==> src/rtl/mips_ctrl_pkg.sv <==
// Shared encodings for the multicycle MIPS controller and its ALU decoder.
// Latency: n/a (constants and types only).
// Backpressure: n/a.
package mips_ctrl_pkg;

   typedef enum logic [3:0] {
      S_FETCH   = 4'd0,
      S_DECODE  = 4'd1,
      S_MEMADR  = 4'd2,
      S_MEMRD   = 4'd3,
      S_MEMWB   = 4'd4,
      S_MEMWR   = 4'd5,
      S_EXECUTE = 4'd6,
      S_ALUWB   = 4'd7,
      S_BRANCH  = 4'd8,
      S_ADDIEX  = 4'd9,
      S_ADDIWB  = 4'd10,
      S_JUMP    = 4'd11
   } state_t;

   localparam logic [5:0] OP_RTYPE = 6'h00;
   localparam logic [5:0] OP_LW    = 6'h23;
   localparam logic [5:0] OP_SW    = 6'h2B;
   localparam logic [5:0] OP_BEQ   = 6'h04;
   localparam logic [5:0] OP_ADDI  = 6'h08;
   localparam logic [5:0] OP_J     = 6'h02;

   localparam logic [5:0] FN_ADD = 6'h20;
   localparam logic [5:0] FN_SUB = 6'h22;
   localparam logic [5:0] FN_AND = 6'h24;
   localparam logic [5:0] FN_OR  = 6'h25;
   localparam logic [5:0] FN_SLT = 6'h2A;

   localparam logic [1:0] ALUOP_ADD   = 2'b00;
   localparam logic [1:0] ALUOP_SUB   = 2'b01;
   localparam logic [1:0] ALUOP_FUNCT = 2'b10;

   localparam logic [2:0] ALU_AND = 3'b000;
   localparam logic [2:0] ALU_OR  = 3'b001;
   localparam logic [2:0] ALU_ADD = 3'b010;
   localparam logic [2:0] ALU_SUB = 3'b110;
   localparam logic [2:0] ALU_SLT = 3'b111;

endpackage

==> src/rtl/mul_mips_alu_decoder.sv <==
// ALU control decoder: main-FSM alu_op plus R-type funct -> ALU operation.
// Latency: purely combinational, zero cycles.
// Backpressure: none; output follows inputs every cycle.
module mul_mips_alu_decoder
   import mips_ctrl_pkg::*;
#(
   parameter int alu_op_width   = 2,
   parameter int function_width = 6,
   parameter int alu_con_width  = 3
) (
   input  logic [alu_op_width-1:0]   alu_op,
   input  logic [function_width-1:0] funct,
   output logic [alu_con_width-1:0]  alu_control
);

   // Unknown funct codes fall back to add so the datapath never sees an undefined op.
   always_comb begin
      alu_control = ALU_ADD;
      case (alu_op)
         ALUOP_SUB: alu_control = ALU_SUB;
         ALUOP_FUNCT: begin
            case (funct)
               FN_ADD:  alu_control = ALU_ADD;
               FN_SUB:  alu_control = ALU_SUB;
               FN_AND:  alu_control = ALU_AND;
               FN_OR:   alu_control = ALU_OR;
               FN_SLT:  alu_control = ALU_SLT;
               default: alu_control = ALU_ADD;
            endcase
         end
         default: alu_control = ALU_ADD;
      endcase
   end

endmodule

==> src/rtl/mul_mips_main_ctrl.sv <==
// Multicycle MIPS main control FSM (Moore) driving the shared datapath selects/enables.
// Latency: outputs combinational from state; lw 5, sw/R/addi 4, beq/j 3, illegal 2 cycles.
// Backpressure: none; one instruction sequenced at a time, reset forces all outputs low.
module mul_mips_main_ctrl
   import mips_ctrl_pkg::*;
#(
   parameter int opcode_width   = 6,
   parameter int function_width = 6,
   parameter int alu_op_width   = 2,
   parameter int alu_con_width  = 3
) (
   input  logic                      clk,
   input  logic                      rst,
   input  logic [opcode_width-1:0]   opcode,
   input  logic [function_width-1:0] funct,
   input  logic                      zero,
   output logic                      iord,
   output logic                      mem_write,
   output logic                      ir_write,
   output logic                      reg_dst,
   output logic                      mem_to_reg,
   output logic                      reg_write,
   output logic                      alu_src_a,
   output logic [1:0]                alu_src_b,
   output logic [1:0]                pc_src,
   output logic                      pc_en,
   output logic [alu_con_width-1:0]  alu_control,
   output logic                      illegal_op,
   output logic [3:0]                state_dbg
);

   state_t                    state, state_nxt;
   logic                      s_iord, s_mem_write, s_ir_write, s_reg_dst;
   logic                      s_mem_to_reg, s_reg_write, s_alu_src_a;
   logic [1:0]                s_alu_src_b, s_pc_src;
   logic                      pc_write, branch, s_illegal;
   logic [alu_op_width-1:0]   alu_op;
   logic [alu_con_width-1:0]  dec_alu_control;

   // State register; reset always restarts at instruction fetch.
   always_ff @(posedge clk) begin
      if (rst) state <= S_FETCH;
      else     state <= state_nxt;
   end

   // Next-state and per-state control decode; anything not set stays 0.
   always_comb begin
      state_nxt    = S_FETCH;
      s_iord       = 1'b0;
      s_mem_write  = 1'b0;
      s_ir_write   = 1'b0;
      s_reg_dst    = 1'b0;
      s_mem_to_reg = 1'b0;
      s_reg_write  = 1'b0;
      s_alu_src_a  = 1'b0;
      s_alu_src_b  = 2'b00;
      s_pc_src     = 2'b00;
      pc_write     = 1'b0;
      branch       = 1'b0;
      s_illegal    = 1'b0;
      alu_op       = ALUOP_ADD;
      case (state)
         S_FETCH: begin
            s_alu_src_b = 2'b01;
            s_ir_write  = 1'b1;
            pc_write    = 1'b1;
            state_nxt   = S_DECODE;
         end
         S_DECODE: begin
            s_alu_src_b = 2'b11;
            case (opcode)
               OP_LW, OP_SW: state_nxt = S_MEMADR;
               OP_RTYPE:     state_nxt = S_EXECUTE;
               OP_BEQ:       state_nxt = S_BRANCH;
               OP_ADDI:      state_nxt = S_ADDIEX;
               OP_J:         state_nxt = S_JUMP;
               default: begin
                  s_illegal = 1'b1;
                  state_nxt = S_FETCH;
               end
            endcase
         end
         S_MEMADR: begin
            s_alu_src_a = 1'b1;
            s_alu_src_b = 2'b10;
            state_nxt   = (opcode == OP_LW) ? S_MEMRD : S_MEMWR;
         end
         S_MEMRD: begin
            s_iord    = 1'b1;
            state_nxt = S_MEMWB;
         end
         S_MEMWB: begin
            s_mem_to_reg = 1'b1;
            s_reg_write  = 1'b1;
         end
         S_MEMWR: begin
            s_iord      = 1'b1;
            s_mem_write = 1'b1;
         end
         S_EXECUTE: begin
            s_alu_src_a = 1'b1;
            alu_op      = ALUOP_FUNCT;
            state_nxt   = S_ALUWB;
         end
         S_ALUWB: begin
            s_reg_dst   = 1'b1;
            s_reg_write = 1'b1;
         end
         S_BRANCH: begin
            s_alu_src_a = 1'b1;
            alu_op      = ALUOP_SUB;
            s_pc_src    = 2'b01;
            branch      = 1'b1;
         end
         S_ADDIEX: begin
            s_alu_src_a = 1'b1;
            s_alu_src_b = 2'b10;
            state_nxt   = S_ADDIWB;
         end
         S_ADDIWB: begin
            s_reg_write = 1'b1;
         end
         S_JUMP: begin
            s_pc_src = 2'b10;
            pc_write = 1'b1;
         end
         default: state_nxt = S_FETCH;
      endcase
   end

   mul_mips_alu_decoder #(
      .alu_op_width   (alu_op_width),
      .function_width (function_width),
      .alu_con_width  (alu_con_width)
   ) u_alu_decoder (
      .alu_op      (alu_op),
      .funct       (funct),
      .alu_control (dec_alu_control)
   );

   // Output stage: reset holds every output low so no write can leak out mid-abort.
   always_comb begin
      iord        = 1'b0;
      mem_write   = 1'b0;
      ir_write    = 1'b0;
      reg_dst     = 1'b0;
      mem_to_reg  = 1'b0;
      reg_write   = 1'b0;
      alu_src_a   = 1'b0;
      alu_src_b   = 2'b00;
      pc_src      = 2'b00;
      pc_en       = 1'b0;
      alu_control = '0;
      illegal_op  = 1'b0;
      state_dbg   = 4'd0;
      if (!rst) begin
         iord        = s_iord;
         mem_write   = s_mem_write;
         ir_write    = s_ir_write;
         reg_dst     = s_reg_dst;
         mem_to_reg  = s_mem_to_reg;
         reg_write   = s_reg_write;
         alu_src_a   = s_alu_src_a;
         alu_src_b   = s_alu_src_b;
         pc_src      = s_pc_src;
         pc_en       = pc_write | (branch & zero);
         alu_control = dec_alu_control;
         illegal_op  = s_illegal;
         state_dbg   = state;
      end
   end

endmodule

==> config.mk <==
export PLATFORM = ihp-sg13g2
export DESIGN_NAME = mul_mips_main_ctrl
export DESIGN_NICKNAME = d
export VERILOG_FILES = /design/src/rtl/mips_ctrl_pkg.sv /design/src/rtl/mul_mips_alu_decoder.sv /design/src/rtl/mul_mips_main_ctrl.sv
export SDC_FILE = /design/constraint.sdc
export NUM_CORES = 1
export LEC_CHECK = 0
export ABC_AREA = 0
export ABC_CLOCK_PERIOD_IN_PS = 1730
export BUFFER_PORTS_ARGS = -buffer_cell sg13g2_buf_4
export CAP_MARGIN = 30
export CELL_PAD_IN_SITES_DETAIL_PLACEMENT = 1
export CELL_PAD_IN_SITES_GLOBAL_PLACEMENT = 2
export CORE_MARGIN = 24
export CORE_UTILIZATION = 24
export CTS_CLUSTER_DIAMETER = 30
export DETAILED_ROUTE_END_ITERATION = 10
export MAX_ROUTING_LAYER = Metal4
export PLACE_DENSITY_LB_ADDON = 0.1
export SETUP_SLACK_MARGIN = 0.5
export SYNTH_ARGS = -nofsm -noshare
export SYNTH_HDL_FRONTEND = slang
export SYNTH_SLANG_ARGS = --single-unit
==> constraint.sdc <==
create_clock -name clk -period 1.73 [get_ports clk]
set_clock_uncertainty 0.15 [all_clocks]
set_input_delay 0.519 -clock clk [delete_from_list [all_inputs] [get_ports clk]]
set_output_delay 0.519 -clock clk [all_outputs]
set_load 0.05 [all_outputs]
==> qor.json, run 1 <==
{
  "final_layout": {
    "post_route_cells_drive_above_1_share_pct": 63.47,
    "finalNonFillerCells": 167,
    "flow.area_growth_from_synthesis_pct": 171.5,
    "final_nets": 184,
    "layout_top_registers": "state: 4 flops",
    "largest_register_ffs": 4,
    "top_register": "state",
    "antenna-diode-count": 0
  },
  "timing": {
    "maxSlewViolCount": 0,
    "timing.hold.ws_ns": 0.2163,
    "worst-slew-pin-transition_ns": 0.1760,
    "setup_viol": 3,
    "tns_ns": -0.1765,
    "fmax_mhz": 554.5,
    "slew_margin_rel_pct": 92.98,
    "postLayoutSetupSlackWorst_ns": -0.07348,
    "period_minus_slack_ns": 1.803,
    "rsz0062_at_grt": "true",
    "max_fanout_violation_count": 0,
    "post-route-period-util_pct": 104.2,
    "final-hold-violation-count": 0
  },
  "floorplan": {
    "initial_core_util_pct": 25.97,
    "floorplan.die.height_um": 113.1,
    "tapcell.inserted": 0,
    "die_area_um2": 12800,
    "placementRows": 16,
    "pin_count": 35,
    "die_w_um": 113.1,
    "coreArea_um2": 3919
  },
  "clocking": {
    "cts.path.max_buffers": 2,
    "clock_latency_ns": 0.14,
    "cts_inserted_buffers": 3,
    "clock_tree_from_tritoncts": "built",
    "htreeDepth": 1,
    "cts_root_buf": "buf_2",
    "clkTransAtPathRegs_ns": 0.04,
    "cts.sink_count": 4
  },
  "yosys": {
    "synth_top_flop_cell": "dfrbpq_1",
    "synthDistinctLibCells": 27,
    "synth_top_cell_area_share_pct": 19.25,
    "synth_cells": 89,
    "synthMostInstantiatedCell": "nor2_1",
    "mappedNetlistArea_um2": 1018,
    "synth.yosys.warnings": 1,
    "synth_top_area_cell": "dfrbpq_1",
    "synth_area_per_cell_um2": 11.44,
    "synth-seq-cells": 4,
    "synth-seq-area-share_pct": 19.25,
    "synth.area.top_cells": "dfrbpq_1, nor2_1, nor4_1",
    "synth.cells.most_frequent": "nor2_1, nor2b_1, nor4_1"
  },
  "global_route": {
    "grt_antenna_before_repair": 0,
    "grt_remaining_overflow": 0,
    "wire_length_of_the_first_global_routing_pass_um": 6566,
    "track_usage_pct": 6.451,
    "number_of_global_route_vias_before_repair": 1007,
    "grt_start_max_net_pins": 9
  },
  "routing": {
    "dr.pass1.iters": 4,
    "route.detailed.drc": 0,
    "finalWirelength_um": 5360,
    "drtIter0Drc": 83,
    "route.vias.total": 966,
    "post_drt_via_cell_ratio": 5.784,
    "metal3RoutedLength_um": 2150,
    "drt.antenna.violating_nets": 0,
    "wl_on_metal2_um": 3125,
    "wire_per_inst_um": 32.10,
    "metal4_length_um": 84
  },
  "power_and_ir_drop": {
    "switching_power_mw": 0.1113,
    "power.combinational.fraction_pct": 50.2,
    "worst_ir_drop_vdd_v": 0.0007445,
    "switching_share_pct": 28.28,
    "post-layout-total-power_mw": 0.3937,
    "clock_power_share_pct": 16.1,
    "powerDensity_nw_per_um2": 142.5,
    "cell_internal_pwr_mw": 0.2822,
    "p_leak_nw": 94.14,
    "seq_power_share_pct": 33.7
  },
  "placed_design": {
    "numPortBuffers": 34,
    "globalplace.congestion": 0.6123,
    "dp_hpwl_um": 3085,
    "placed_cells_incl_taps": 144
  },
  "worst_setup_path": {
    "worstPathMaxFanout": 2,
    "critical_path_required_ns": 1.06,
    "cp_capture_type": "output port",
    "start_kind": "input port",
    "cp_data_arrival_time_ns": 1.13,
    "crit_type": "input port to output port"
  },
  "outcome": {
    "failed_checks": "setup timing",
    "run_status": "complete, but fails checks"
  },
  "job": {
    "maxCapViolations": 0
  },
  "worst_hold_path": {
    "hold_path_class": "flop to flop"
  }
}
==> timing repair <==
action / in CTS / in global routing
gates resized for setup: 77 / 19
gates cloned: 0 / 0
setup buffers: 15 / 5
pin swaps: 25 / 10
hold buffers: 0 / 0
endpoints found under the setup margin: 24 / 24
==> cell families (layout without fill, tap and decap cells) <==
logic type	after synthesis	count (layout)	synth area share [%]
simple gates	57	57	50.99
xor+xnor	2	2	2.852
compound gates	16	16	16.75
flops	4	4	19.25
buf+inv	9	84	9.448
other cells	1	4	0.7131
==> final cells by class <==
| class | count | area [um2] |
|---|---|---|
| Multi-Input combinational cell | 75 | 932.6 |
| Sequential cell | 4 | 203.2 |
| Clock buffer | 3 | 27.22 |
| Tie cell | 4 | 29.03 |
| Fill cell | 245 | 1156 |
| Inverter | 4 | 21.77 |
| Timing Repair Buffer | 77 | 1550 |
==> power groups by stage <==
stage	sequential, mW	combinational, mW	clock (mW)
floorplan	0.130	0.0627	0
global placement	0.132	0.100	0
detailed placement	0.132	0.102	0
CTS	0.132	0.168	0.0597
global route	0.133	0.207	0.0709
finish	0.133	0.197	0.0635
==> metrics by stage <==
step / instance area (um2) / setup WS, ns / utilization [%]
after floorplan: 1178 / -0.05826 / -
after global placement: 1736 / -0.04033 / 44.31
after detailed placement: 1736 / -0.07680 / 44.31
after CTS: 2542 / -0.04543 / 64.86
after global routing: 2763 / -0.1170 / 70.51
final: 2763 / -0.07348 / 70.51
==> routing by layer <==
| layer | track usage [%] | part of all wire [%] | vias up |
|---|---|---|---|
| Metal1 | - | - | 467 |
| Metal2 | 11.78 | 58 | 481 |
| Metal3 | 7.304 | 40 | 18 |
| Metal4 | 0 | 1.6 | 0 |
| Metal5 | - | 0 | - |
==> final timing paths <==
kind / to / slack [ns] / cells past startpoint / startpoint
setup / recovery: alu_control[0] / -0.07 / 6 / funct[2]
hold reg to reg: state[3] / 0.22 / 2 / state[3]
setup reg to reg: state[1] / 0.50 / 6 / state[0]
hold / removal: state[3] / 0.22 / 2 / state[3]
==> placed cells by master, fill, tap and decap left out <==
cell,Yosys,layout
nand2b_1,3,3
buf_16,1,12
nand2_1,5,2
nor2_2,0,10
nand3_1,2,2
nand3b_1,1,1
or4_1,1,1
nand2_2,0,3
nor4_2,0,7
and3_2,0,1
nor3_2,0,5
nand2b_2,1,1
buf_4,0,8
buf_1,4,19
buf_2,0,13
nor3_1,6,1
inv_1,4,4
a21o_1,1,1
or2_1,3,3
o21ai_1,3,3
a22oi_1,3,3
nor2b_2,1,7
buf_8,0,28
a21oi_2,1,7
xor2_1,2,2
nor2_1,15,5
nor2b_1,8,2
a221oi_1,2,2
dfrbpq_2,0,4
nand4_1,2,2
and2_1,1,1
tiehi,1,4
==> critical path, cell delays in order <==
cell,delay [ns]
buf_16,0.05
inv_1,0.03
nor3_2,0.13
a22oi_1,0.13
nor4_2,0.15
buf_8,0.13
Note: power is estimated with default switching activity, not from simulation.
==> run 2, diff against run 1 <==
--- a/config.mk
+++ b/config.mk
@@ -7,7 +7,7 @@
 export LEC_CHECK = 0
 export ABC_AREA = 0
 export ABC_CLOCK_PERIOD_IN_PS = 1730
-export BUFFER_PORTS_ARGS = -buffer_cell sg13g2_buf_4
+export BUFFER_PORTS_ARGS = -buffer_cell sg13g2_buf_2
 export CAP_MARGIN = 30
 export CELL_PAD_IN_SITES_DETAIL_PLACEMENT = 1
 export CELL_PAD_IN_SITES_GLOBAL_PLACEMENT = 2
==> qor.json, run 2 (synthesis results as in run 1) <==
{
  "floorplan": {
    "die_area": {"value": 12800, "unit": "um2", "change": "unchanged"},
    "floorplan.die.height": {"value": 113.1, "unit": "um", "change": "unchanged"},
    "tapcell.inserted": {"value": 0, "change": "unchanged"},
    "die_w": {"value": 113.1, "unit": "um", "change": "unchanged"},
    "placementRows": {"value": 16, "change": "unchanged"},
    "coreArea": {"value": 3919, "unit": "um2", "change": "unchanged"},
    "initial_core_util": {"value": 25.97, "unit": "%", "change": "unchanged"},
    "pin_count": {"value": 35, "change": "unchanged"}
  },
  "worst_setup_path": {
    "cp_capture_type": {"value": "output port", "change": "unchanged"},
    "worstPathMaxFanout": {"value": 2, "change": "unchanged"},
    "critical_path.cell_chain": {"value": "buf_16, nand3b_1, buf_2, nor4_2, buf_8", "change": "was buf_16, inv_1, nor3_2, a22oi_1, nor4_2, buf_8"},
    "r2r.worst_path.cells": {"value": 5, "change": "was 6"},
    "slowest_stage": {"value": "nand3b_1", "change": "was nor4_2"},
    "critical_path.reg2reg.startpoint": {"value": "state[3]", "change": "was state[0]"},
    "timing.critical_path.slowest_cell_delay": {"value": 0.15, "unit": "ns", "change": "about the same"},
    "cp_data_arrival_time": {"value": 1.13, "unit": "ns", "change": "about the same"},
    "critical_path_required": {"value": 1.06, "unit": "ns", "change": "about the same"},
    "crit_type": {"value": "input port to output port", "change": "unchanged"},
    "start_kind": {"value": "input port", "change": "unchanged"},
    "timing.rr.end": {"value": "state[2]", "change": "was state[1]"},
    "reg2reg_setup_slack": {"value": 0.55, "unit": "ns", "change": "was 0.50 ns"}
  },
  "clocking": {
    "htreeDepth": {"value": 1, "change": "unchanged"},
    "clock_tree_from_tritoncts": {"value": "built", "change": "unchanged"},
    "ctsHoldBuffers": {"value": 0, "change": "unchanged"},
    "cts.path.max_buffers": {"value": 2, "change": "unchanged"},
    "cts_root_buf": {"value": "buf_2", "change": "unchanged"},
    "clkTransAtPathRegs": {"value": 0.04, "unit": "ns", "change": "about the same"},
    "clock_latency": {"value": 0.15, "unit": "ns", "change": "was 0.14 ns"},
    "cts_inserted_buffers": {"value": 3, "change": "unchanged"},
    "cts.sink_count": {"value": 4, "change": "unchanged"}
  },
  "worst_hold_path": {
    "hold_path_end": {"value": "state[3]", "change": "unchanged"},
    "min-delay-start": {"value": "state[3]", "change": "unchanged"},
    "hold_path_class": {"value": "flop to flop", "change": "unchanged"},
    "min_delay_path_depth": {"value": 2, "change": "unchanged"}
  },
  "final_layout": {
    "largest_register_ffs": {"value": 4, "change": "unchanged"},
    "layout_common_cells": {"value": "buf_8, buf_1, buf_2", "change": "unchanged"},
    "n_fill_cell": {"value": 233, "change": "was 245"},
    "top_register": {"value": "state", "change": "unchanged"},
    "antenna-diode-count": {"value": 0, "change": "unchanged"},
    "final_nets": {"value": 187, "change": "was 184"},
    "finish.instance_area": {"value": 2792, "unit": "um2", "change": "was 2763 um2"},
    "layout_top_registers": {"value": "state: 4 flops", "change": "unchanged"},
    "flow.area_growth_from_synthesis": {"value": 174.3, "unit": "%", "change": "was 171.5%"},
    "post_route_cells_drive_above_1_share": {"value": 61.18, "unit": "%", "change": "was 63.47%"},
    "finalNonFillerCells": {"value": 170, "change": "was 167"},
    "layout_commonest_cell": {"value": "buf_8", "change": "unchanged"},
    "post-route-util": {"value": 71.25, "unit": "%", "change": "was 70.51%"}
  },
  "power_and_ir_drop": {
    "clock_power_share": {"value": 16.6, "unit": "%", "change": "was 16.1%"},
    "cell_internal_pwr": {"value": 0.2768, "unit": "mW", "change": "was 0.2822 mW"},
    "switching_share": {"value": 28.26, "unit": "%", "change": "was 28.28%"},
    "post-layout-total-power": {"value": 0.3860, "unit": "mW", "change": "was 0.3937 mW"},
    "switching_power": {"value": 0.1091, "unit": "mW", "change": "was 0.1113 mW"},
    "powerDensity": {"value": 138.2, "unit": "nW/um2", "change": "was 142.5 nW/um2"},
    "p_leak": {"value": 93.73, "unit": "nW", "change": "was 94.14 nW"},
    "worst_ir_drop_vdd": {"value": 0.002091, "unit": "V", "change": "was 0.0007445 V"},
    "seq_power_share": {"value": 34.2, "unit": "%", "change": "was 33.7%"},
    "power.combinational.fraction": {"value": 49.2, "unit": "%", "change": "was 50.2%"}
  },
  "global_route": {
    "grt_remaining_overflow": {"value": 0, "change": "unchanged"},
    "grt_antenna_before_repair": {"value": 0, "change": "unchanged"},
    "grt_start_max_net_pins": {"value": 9, "change": "unchanged"},
    "number_of_global_route_vias_before_repair": {"value": 978, "change": "was 1007"},
    "track_usage": {"value": 6.804, "unit": "%", "change": "was 6.451%"},
    "wire_length_of_the_first_global_routing_pass": {"value": 6710, "unit": "um", "change": "was 6566 um"}
  },
  "timing": {
    "max_fanout_violation_count": {"value": 0, "change": "unchanged"},
    "post-route-period-util": {"value": 104.1, "unit": "%", "change": "was 104.2%"},
    "tns": {"value": -0.1506, "unit": "ns", "change": "was -0.1765 ns"},
    "worst-slew-pin-transition": {"value": 0.1738, "unit": "ns", "change": "was 0.1760 ns"},
    "setup_viol": {"value": 4, "change": "was 3"},
    "period_minus_slack": {"value": 1.801, "unit": "ns", "change": "was 1.803 ns"},
    "fmax": {"value": 555.1, "unit": "MHz", "change": "was 554.5 MHz"},
    "timing.hold.ws": {"value": 0.2156, "unit": "ns", "change": "was 0.2163 ns"},
    "maxSlewViolCount": {"value": 0, "change": "unchanged"},
    "postLayoutSetupSlackWorst": {"value": -0.07148, "unit": "ns", "change": "was -0.07348 ns"},
    "slew_margin_rel": {"value": 93.07, "unit": "%", "change": "was 92.98%"},
    "final-hold-violation-count": {"value": 0, "change": "unchanged"},
    "rsz0062_at_grt": {"value": "true", "change": "unchanged"}
  },
  "routing": {
    "finalWirelength": {"value": 5174, "unit": "um", "change": "was 5360 um"},
    "dr.pass1.iters": {"value": 4, "change": "unchanged"},
    "route.detailed.drc": {"value": 0, "change": "unchanged"},
    "drtIter0Drc": {"value": 71, "change": "was 83"},
    "route.vias.total": {"value": 959, "change": "was 966"},
    "wire_per_inst": {"value": 30.44, "unit": "um", "change": "was 32.10 um"},
    "post_drt_via_cell_ratio": {"value": 5.641, "change": "was 5.784"},
    "drt.antenna.violating_nets": {"value": 0, "change": "unchanged"}
  },
  "outcome": {
    "run_status": {"value": "complete, but fails checks", "change": "unchanged"},
    "failed_checks": {"value": "setup timing", "change": "unchanged"}
  },
  "placed_design": {
    "preCtsSetupSlack": {"value": -0.08298, "unit": "ns", "change": "was -0.07680 ns"},
    "globalplace.congestion": {"value": 0.6118, "change": "was 0.6123"},
    "numPortBuffers": {"value": 34, "change": "unchanged"},
    "placed_cells_incl_taps": {"value": 147, "change": "was 144"},
    "detailed_place.area": {"value": 1573, "unit": "um2", "change": "was 1736 um2"},
    "dp_hpwl": {"value": 3085, "unit": "um", "change": "about the same"}
  },
  "job": {
    "maxCapViolations": {"value": 0, "change": "unchanged"}
  }
}
==> run 2: per-layer routing <==
metal | global-route usage, % | vias up | wire length (um)
Metal4 | 0 | 0 | 199
Metal5 | - | - | 0
Metal3 | 7.448 | 26 | 2092
Metal2 | 12.76 | 456 | 2882
Metal1 | - | 477 | -
==> run 2: layout make-up <==
class	count	area, um2	share of cell area, %
Clock buffer	3	27.22	0.9747
Inverter	4	29.03	1.040
Multi-Input combinational cell	75	927.2	33.20
Sequential cell	4	203.2	7.277
Tie cell	4	29.03	1.040
Timing Repair Buffer	80	1577	56.47
==> run 2: worst max-delay path, delay by kind of cell <==
family | cells | cell delay (ns)
and+or+nand+nor | 2 | 0.30
buffers and inverters | 3 | 0.32
==> run 2: worst max path at each step <==
stage	from	slack [ns]	to	cells after the start
2_1_floorplan	rst	-0.06	pc_src[1]	3
3_3_place_gp	opcode[3]	-0.05	illegal_op	6
3_5_place_dp	opcode[3]	-0.08	illegal_op	6
4_1_cts	opcode[1]	-0.05	illegal_op	6
5_1_grt	funct[4]	-0.11	alu_control[0]	5
6_report	funct[4]	-0.07	alu_control[0]	5
==> run 2: power by group through the flow <==
stage	sequential [mW]	clock, mW	combinational (mW)
final	0.132	0.0640	0.190
after global routing	0.132	0.0712	0.200
after CTS	0.131	0.0588	0.160
after detailed placement	0.131	0	0.0917
after global placement	0.131	0	0.0894
after floorplan	0.130	0	0.0627
==> run 2: what timing repair did <==
item	in CTS	in global routing
cloned	0	0
resized for setup	89	27
endpoints found under the setup margin	24	24
setup buffers	10	10
pin swaps	18	13
==> run 3, diff against run 2 <==
--- a/config.mk
+++ b/config.mk
@@ -9,14 +9,11 @@
 export ABC_CLOCK_PERIOD_IN_PS = 1730
 export BUFFER_PORTS_ARGS = -buffer_cell sg13g2_buf_2
 export CAP_MARGIN = 30
-export CELL_PAD_IN_SITES_DETAIL_PLACEMENT = 1
-export CELL_PAD_IN_SITES_GLOBAL_PLACEMENT = 2
-export CORE_MARGIN = 24
-export CORE_UTILIZATION = 24
+export CORE_AREA = 24 24 87 90
 export CTS_CLUSTER_DIAMETER = 30
 export DETAILED_ROUTE_END_ITERATION = 10
+export DIE_AREA = 0 0 111 114
 export MAX_ROUTING_LAYER = Metal4
-export PLACE_DENSITY_LB_ADDON = 0.1
 export SETUP_SLACK_MARGIN = 0.5
 export SYNTH_ARGS = -nofsm -noshare
 export SYNTH_HDL_FRONTEND = slang
==> qor.json, run 3 (synthesis results as in run 1) <==
{
  "timing": {
    "rsz0062_at_grt": {"value": "true", "change": "unchanged"},
    "setup_viol": {"value": 4, "change": "unchanged"},
    "max_fanout_violation_count": {"value": 0, "change": "unchanged"},
    "worst-slew-pin-transition": {"value": 0.1981, "unit": "ns", "change": "was 0.1738 ns"},
    "post-route-period-util": {"value": 105.8, "unit": "%", "change": "was 104.1%"},
    "tns": {"value": -0.2236, "unit": "ns", "change": "was -0.1506 ns"},
    "final-hold-violation-count": {"value": 0, "change": "unchanged"},
    "slew_margin_rel": {"value": 92.10, "unit": "%", "change": "was 93.07%"},
    "maxSlewViolCount": {"value": 0, "change": "unchanged"},
    "period_minus_slack": {"value": 1.830, "unit": "ns", "change": "was 1.801 ns"},
    "postLayoutSetupSlackWorst": {"value": -0.09993, "unit": "ns", "change": "was -0.07148 ns"},
    "fmax": {"value": 546.5, "unit": "MHz", "change": "was 555.1 MHz"}
  },
  "routing": {
    "post_drt_via_cell_ratio": {"value": 5.983, "change": "was 5.641"},
    "route.vias.total": {"value": 1029, "change": "was 959"},
    "dr.pass1.iters": {"value": 4, "change": "unchanged"},
    "drt.antenna.violating_nets": {"value": 0, "change": "unchanged"},
    "wire_per_inst": {"value": 31.62, "unit": "um", "change": "was 30.44 um"},
    "finalWirelength": {"value": 5438, "unit": "um", "change": "was 5174 um"},
    "route.detailed.drc": {"value": 0, "change": "unchanged"},
    "drtIter0Drc": {"value": 138, "change": "was 71"}
  },
  "power_and_ir_drop": {
    "power.combinational.fraction": {"value": 52.0, "unit": "%", "change": "was 49.2%"},
    "powerDensity": {"value": 138.0, "unit": "nW/um2", "change": "was 138.2 nW/um2"},
    "switching_power": {"value": 0.1084, "unit": "mW", "change": "was 0.1091 mW"},
    "switching_share": {"value": 26.97, "unit": "%", "change": "was 28.26%"},
    "clock_power_share": {"value": 15.3, "unit": "%", "change": "was 16.6%"},
    "cell_internal_pwr": {"value": 0.2933, "unit": "mW", "change": "was 0.2768 mW"},
    "seq_power_share": {"value": 32.7, "unit": "%", "change": "was 34.2%"},
    "worst_ir_drop_vdd": {"value": 0.005233, "unit": "V", "change": "was 0.002091 V"},
    "p_leak": {"value": 103.6, "unit": "nW", "change": "was 93.73 nW"}
  },
  "floorplan": {
    "die_area": {"value": 12650, "unit": "um2", "change": "was 12800 um2"},
    "pin_count": {"value": 35, "change": "unchanged"},
    "tapcell.inserted": {"value": 0, "change": "unchanged"},
    "placementRows": {"value": 16, "change": "unchanged"},
    "floorplan.die.height": {"value": 114, "unit": "um", "change": "was 113.1 um"},
    "initial_core_util": {"value": 26.77, "unit": "%", "change": "was 25.97%"},
    "die_w": {"value": 111, "unit": "um", "change": "was 113.1 um"},
    "coreArea": {"value": 3803, "unit": "um2", "change": "was 3919 um2"}
  },
  "clocking": {
    "cts_inserted_buffers": {"value": 3, "change": "unchanged"},
    "clkTransAtPathRegs": {"value": 0.03, "unit": "ns", "change": "was 0.04 ns"},
    "cts.path.max_buffers": {"value": 2, "change": "unchanged"},
    "cts_root_buf": {"value": "buf_2", "change": "unchanged"},
    "cts.sink_count": {"value": 4, "change": "unchanged"},
    "ctsHoldBuffers": {"value": 0, "change": "unchanged"},
    "htreeDepth": {"value": 1, "change": "unchanged"},
    "clock_tree_from_tritoncts": {"value": "built", "change": "unchanged"},
    "clock_latency": {"value": 0.14, "unit": "ns", "change": "was 0.15 ns"}
  },
  "placed_design": {
    "preCtsSetupSlack": {"value": -0.08669, "unit": "ns", "change": "was -0.08298 ns"},
    "detailed_place.area": {"value": 1557, "unit": "um2", "change": "was 1573 um2"},
    "numPortBuffers": {"value": 34, "change": "unchanged"},
    "globalplace.congestion": {"value": 0.6608, "change": "was 0.6118"},
    "placed_cells_incl_taps": {"value": 146, "change": "was 147"},
    "dp_hpwl": {"value": 3076, "unit": "um", "change": "was 3085 um"}
  },
  "final_layout": {
    "finish.instance_area": {"value": 2912, "unit": "um2", "change": "was 2792 um2"},
    "largest_register_ffs": {"value": 4, "change": "unchanged"},
    "layout_top_registers": {"value": "state: 4 flops", "change": "unchanged"},
    "layout_commonest_cell": {"value": "buf_1", "change": "was buf_8"},
    "top_register": {"value": "state", "change": "unchanged"},
    "post_route_cells_drive_above_1_share": {"value": 60.47, "unit": "%", "change": "was 61.18%"},
    "antenna-diode-count": {"value": 0, "change": "unchanged"},
    "n_fill_cell": {"value": 145, "change": "was 233"},
    "layout_common_cells": {"value": "buf_1, buf_8, buf_16", "change": "was buf_8, buf_1, buf_2"},
    "finalNonFillerCells": {"value": 172, "change": "was 170"},
    "flow.area_growth_from_synthesis": {"value": 186.1, "unit": "%", "change": "was 174.3%"},
    "final_nets": {"value": 189, "change": "was 187"},
    "post-route-util": {"value": 76.57, "unit": "%", "change": "was 71.25%"}
  },
  "worst_setup_path": {
    "timing.critical_path.slowest_cell_delay": {"value": 0.24, "unit": "ns", "change": "was 0.15 ns"},
    "count_of_buffering_cells_on_the_critical_path_with_inverters_included": {"value": 2, "change": "was 3"},
    "critical_path_required": {"value": 1.06, "unit": "ns", "change": "about the same"},
    "cp_capture_type": {"value": "output port", "change": "unchanged"},
    "slowest_stage": {"value": "or4_1", "change": "was nand3b_1"},
    "critical_path.cell_chain": {"value": "buf_16, nand3b_1, or4_1, a21oi_2, buf_8", "change": "was buf_16, nand3b_1, buf_2, nor4_2, buf_8"},
    "worstPathMaxFanout": {"value": 2, "change": "unchanged"},
    "timing.critical_path.max_delay_family": {"value": "simple AND/OR/NAND/NOR gates", "change": "was buffers and inverters"},
    "cp_data_arrival_time": {"value": 1.16, "unit": "ns", "change": "was 1.13 ns"},
    "crit_type": {"value": "input port to output port", "change": "unchanged"},
    "start_kind": {"value": "input port", "change": "unchanged"}
  },
  "outcome": {
    "run_status": {"value": "complete, but fails checks", "change": "unchanged"},
    "failed_checks": {"value": "setup timing", "change": "unchanged"}
  },
  "global_route": {
    "grt_start_max_net_pins": {"value": 9, "change": "unchanged"},
    "grt_remaining_overflow": {"value": 0, "change": "unchanged"},
    "wire_length_of_the_first_global_routing_pass": {"value": 7070, "unit": "um", "change": "was 6710 um"},
    "number_of_global_route_vias_before_repair": {"value": 985, "change": "was 978"},
    "track_usage": {"value": 7.203, "unit": "%", "change": "was 6.804%"},
    "grt_antenna_before_repair": {"value": 0, "change": "unchanged"}
  },
  "job": {
    "maxCapViolations": {"value": 0, "change": "unchanged"}
  },
  "worst_hold_path": {
    "hold_path_class": {"value": "flop to flop", "change": "unchanged"}
  }
}
[run 3: layout make-up]
| class | instances | area, um2 | area share, % |
|---|---|---|---|
| Timing Repair Buffer | 82 | 1706 | 58.57 |
| Multi-Input combinational cell | 75 | 925.3 | 31.78 |
| Sequential cell | 4 | 203.2 | 6.978 |
| Tie cell | 4 | 29.03 | 0.9969 |
| Clock buffer | 3 | 27.22 | 0.9346 |
| Inverter | 4 | 21.77 | 0.7477 |
[run 3: what timing repair did]
item                       4_1_cts  5_1_grt
setup endpoints to repair       24       24
pin swaps                       24       18
gates resized for setup        101       25
setup buffers                   13       10
[run 3: metrics by stage]
step,hold slack [ns],total power [mW]
after floorplan,0.2097,0.1930
after global placement,0.3170,0.2191
after detailed placement,0.3422,0.2217
after CTS,0.2834,0.3584
after global routing,0.3294,0.4173
final,0.3026,0.4018
[run 3: power by group through the flow]
stage               sequential (mW)  combinational [mW]  clock (mW)
finish                        0.132               0.209      0.0615
global route                  0.132               0.217      0.0683
CTS                           0.131               0.170      0.0579
detailed placement            0.131              0.0905           0
global placement              0.131              0.0880           0
floorplan                     0.130              0.0627           0
[run 3: path summary, 6_finish.rpt]
check             startpoint             end  slack (ns)  cells past startpoint
setup / recovery    funct[4]  alu_control[2]        -0.1                      5
hold / removal      state[1]        state[2]        0.30                      3
setup reg to reg    state[3]        state[2]        0.58                      5
hold reg to reg     state[1]        state[2]        0.30                      3
[run 3: tightest hold or removal path: cells and delay by family (launching register included)]
kind | cells | cell delay (ns)
flip-flops | 1 | 0.20
buffers and inverters | 1 | 0.11
AO/OA/AOI/OAI | 1 | 0.07
AND/OR/NAND/NOR | 1 | 0.04
[run 3: layer usage]
metal | track usage [%] | routed length, um | vias to the layer above
Metal1 | - | - | 481
Metal2 | 14.54 | 3261 | 499
Metal3 | 7.019 | 1885 | 49
Metal4 | 0.1157 | 291 | 0
Metal5 | - | 0 | -
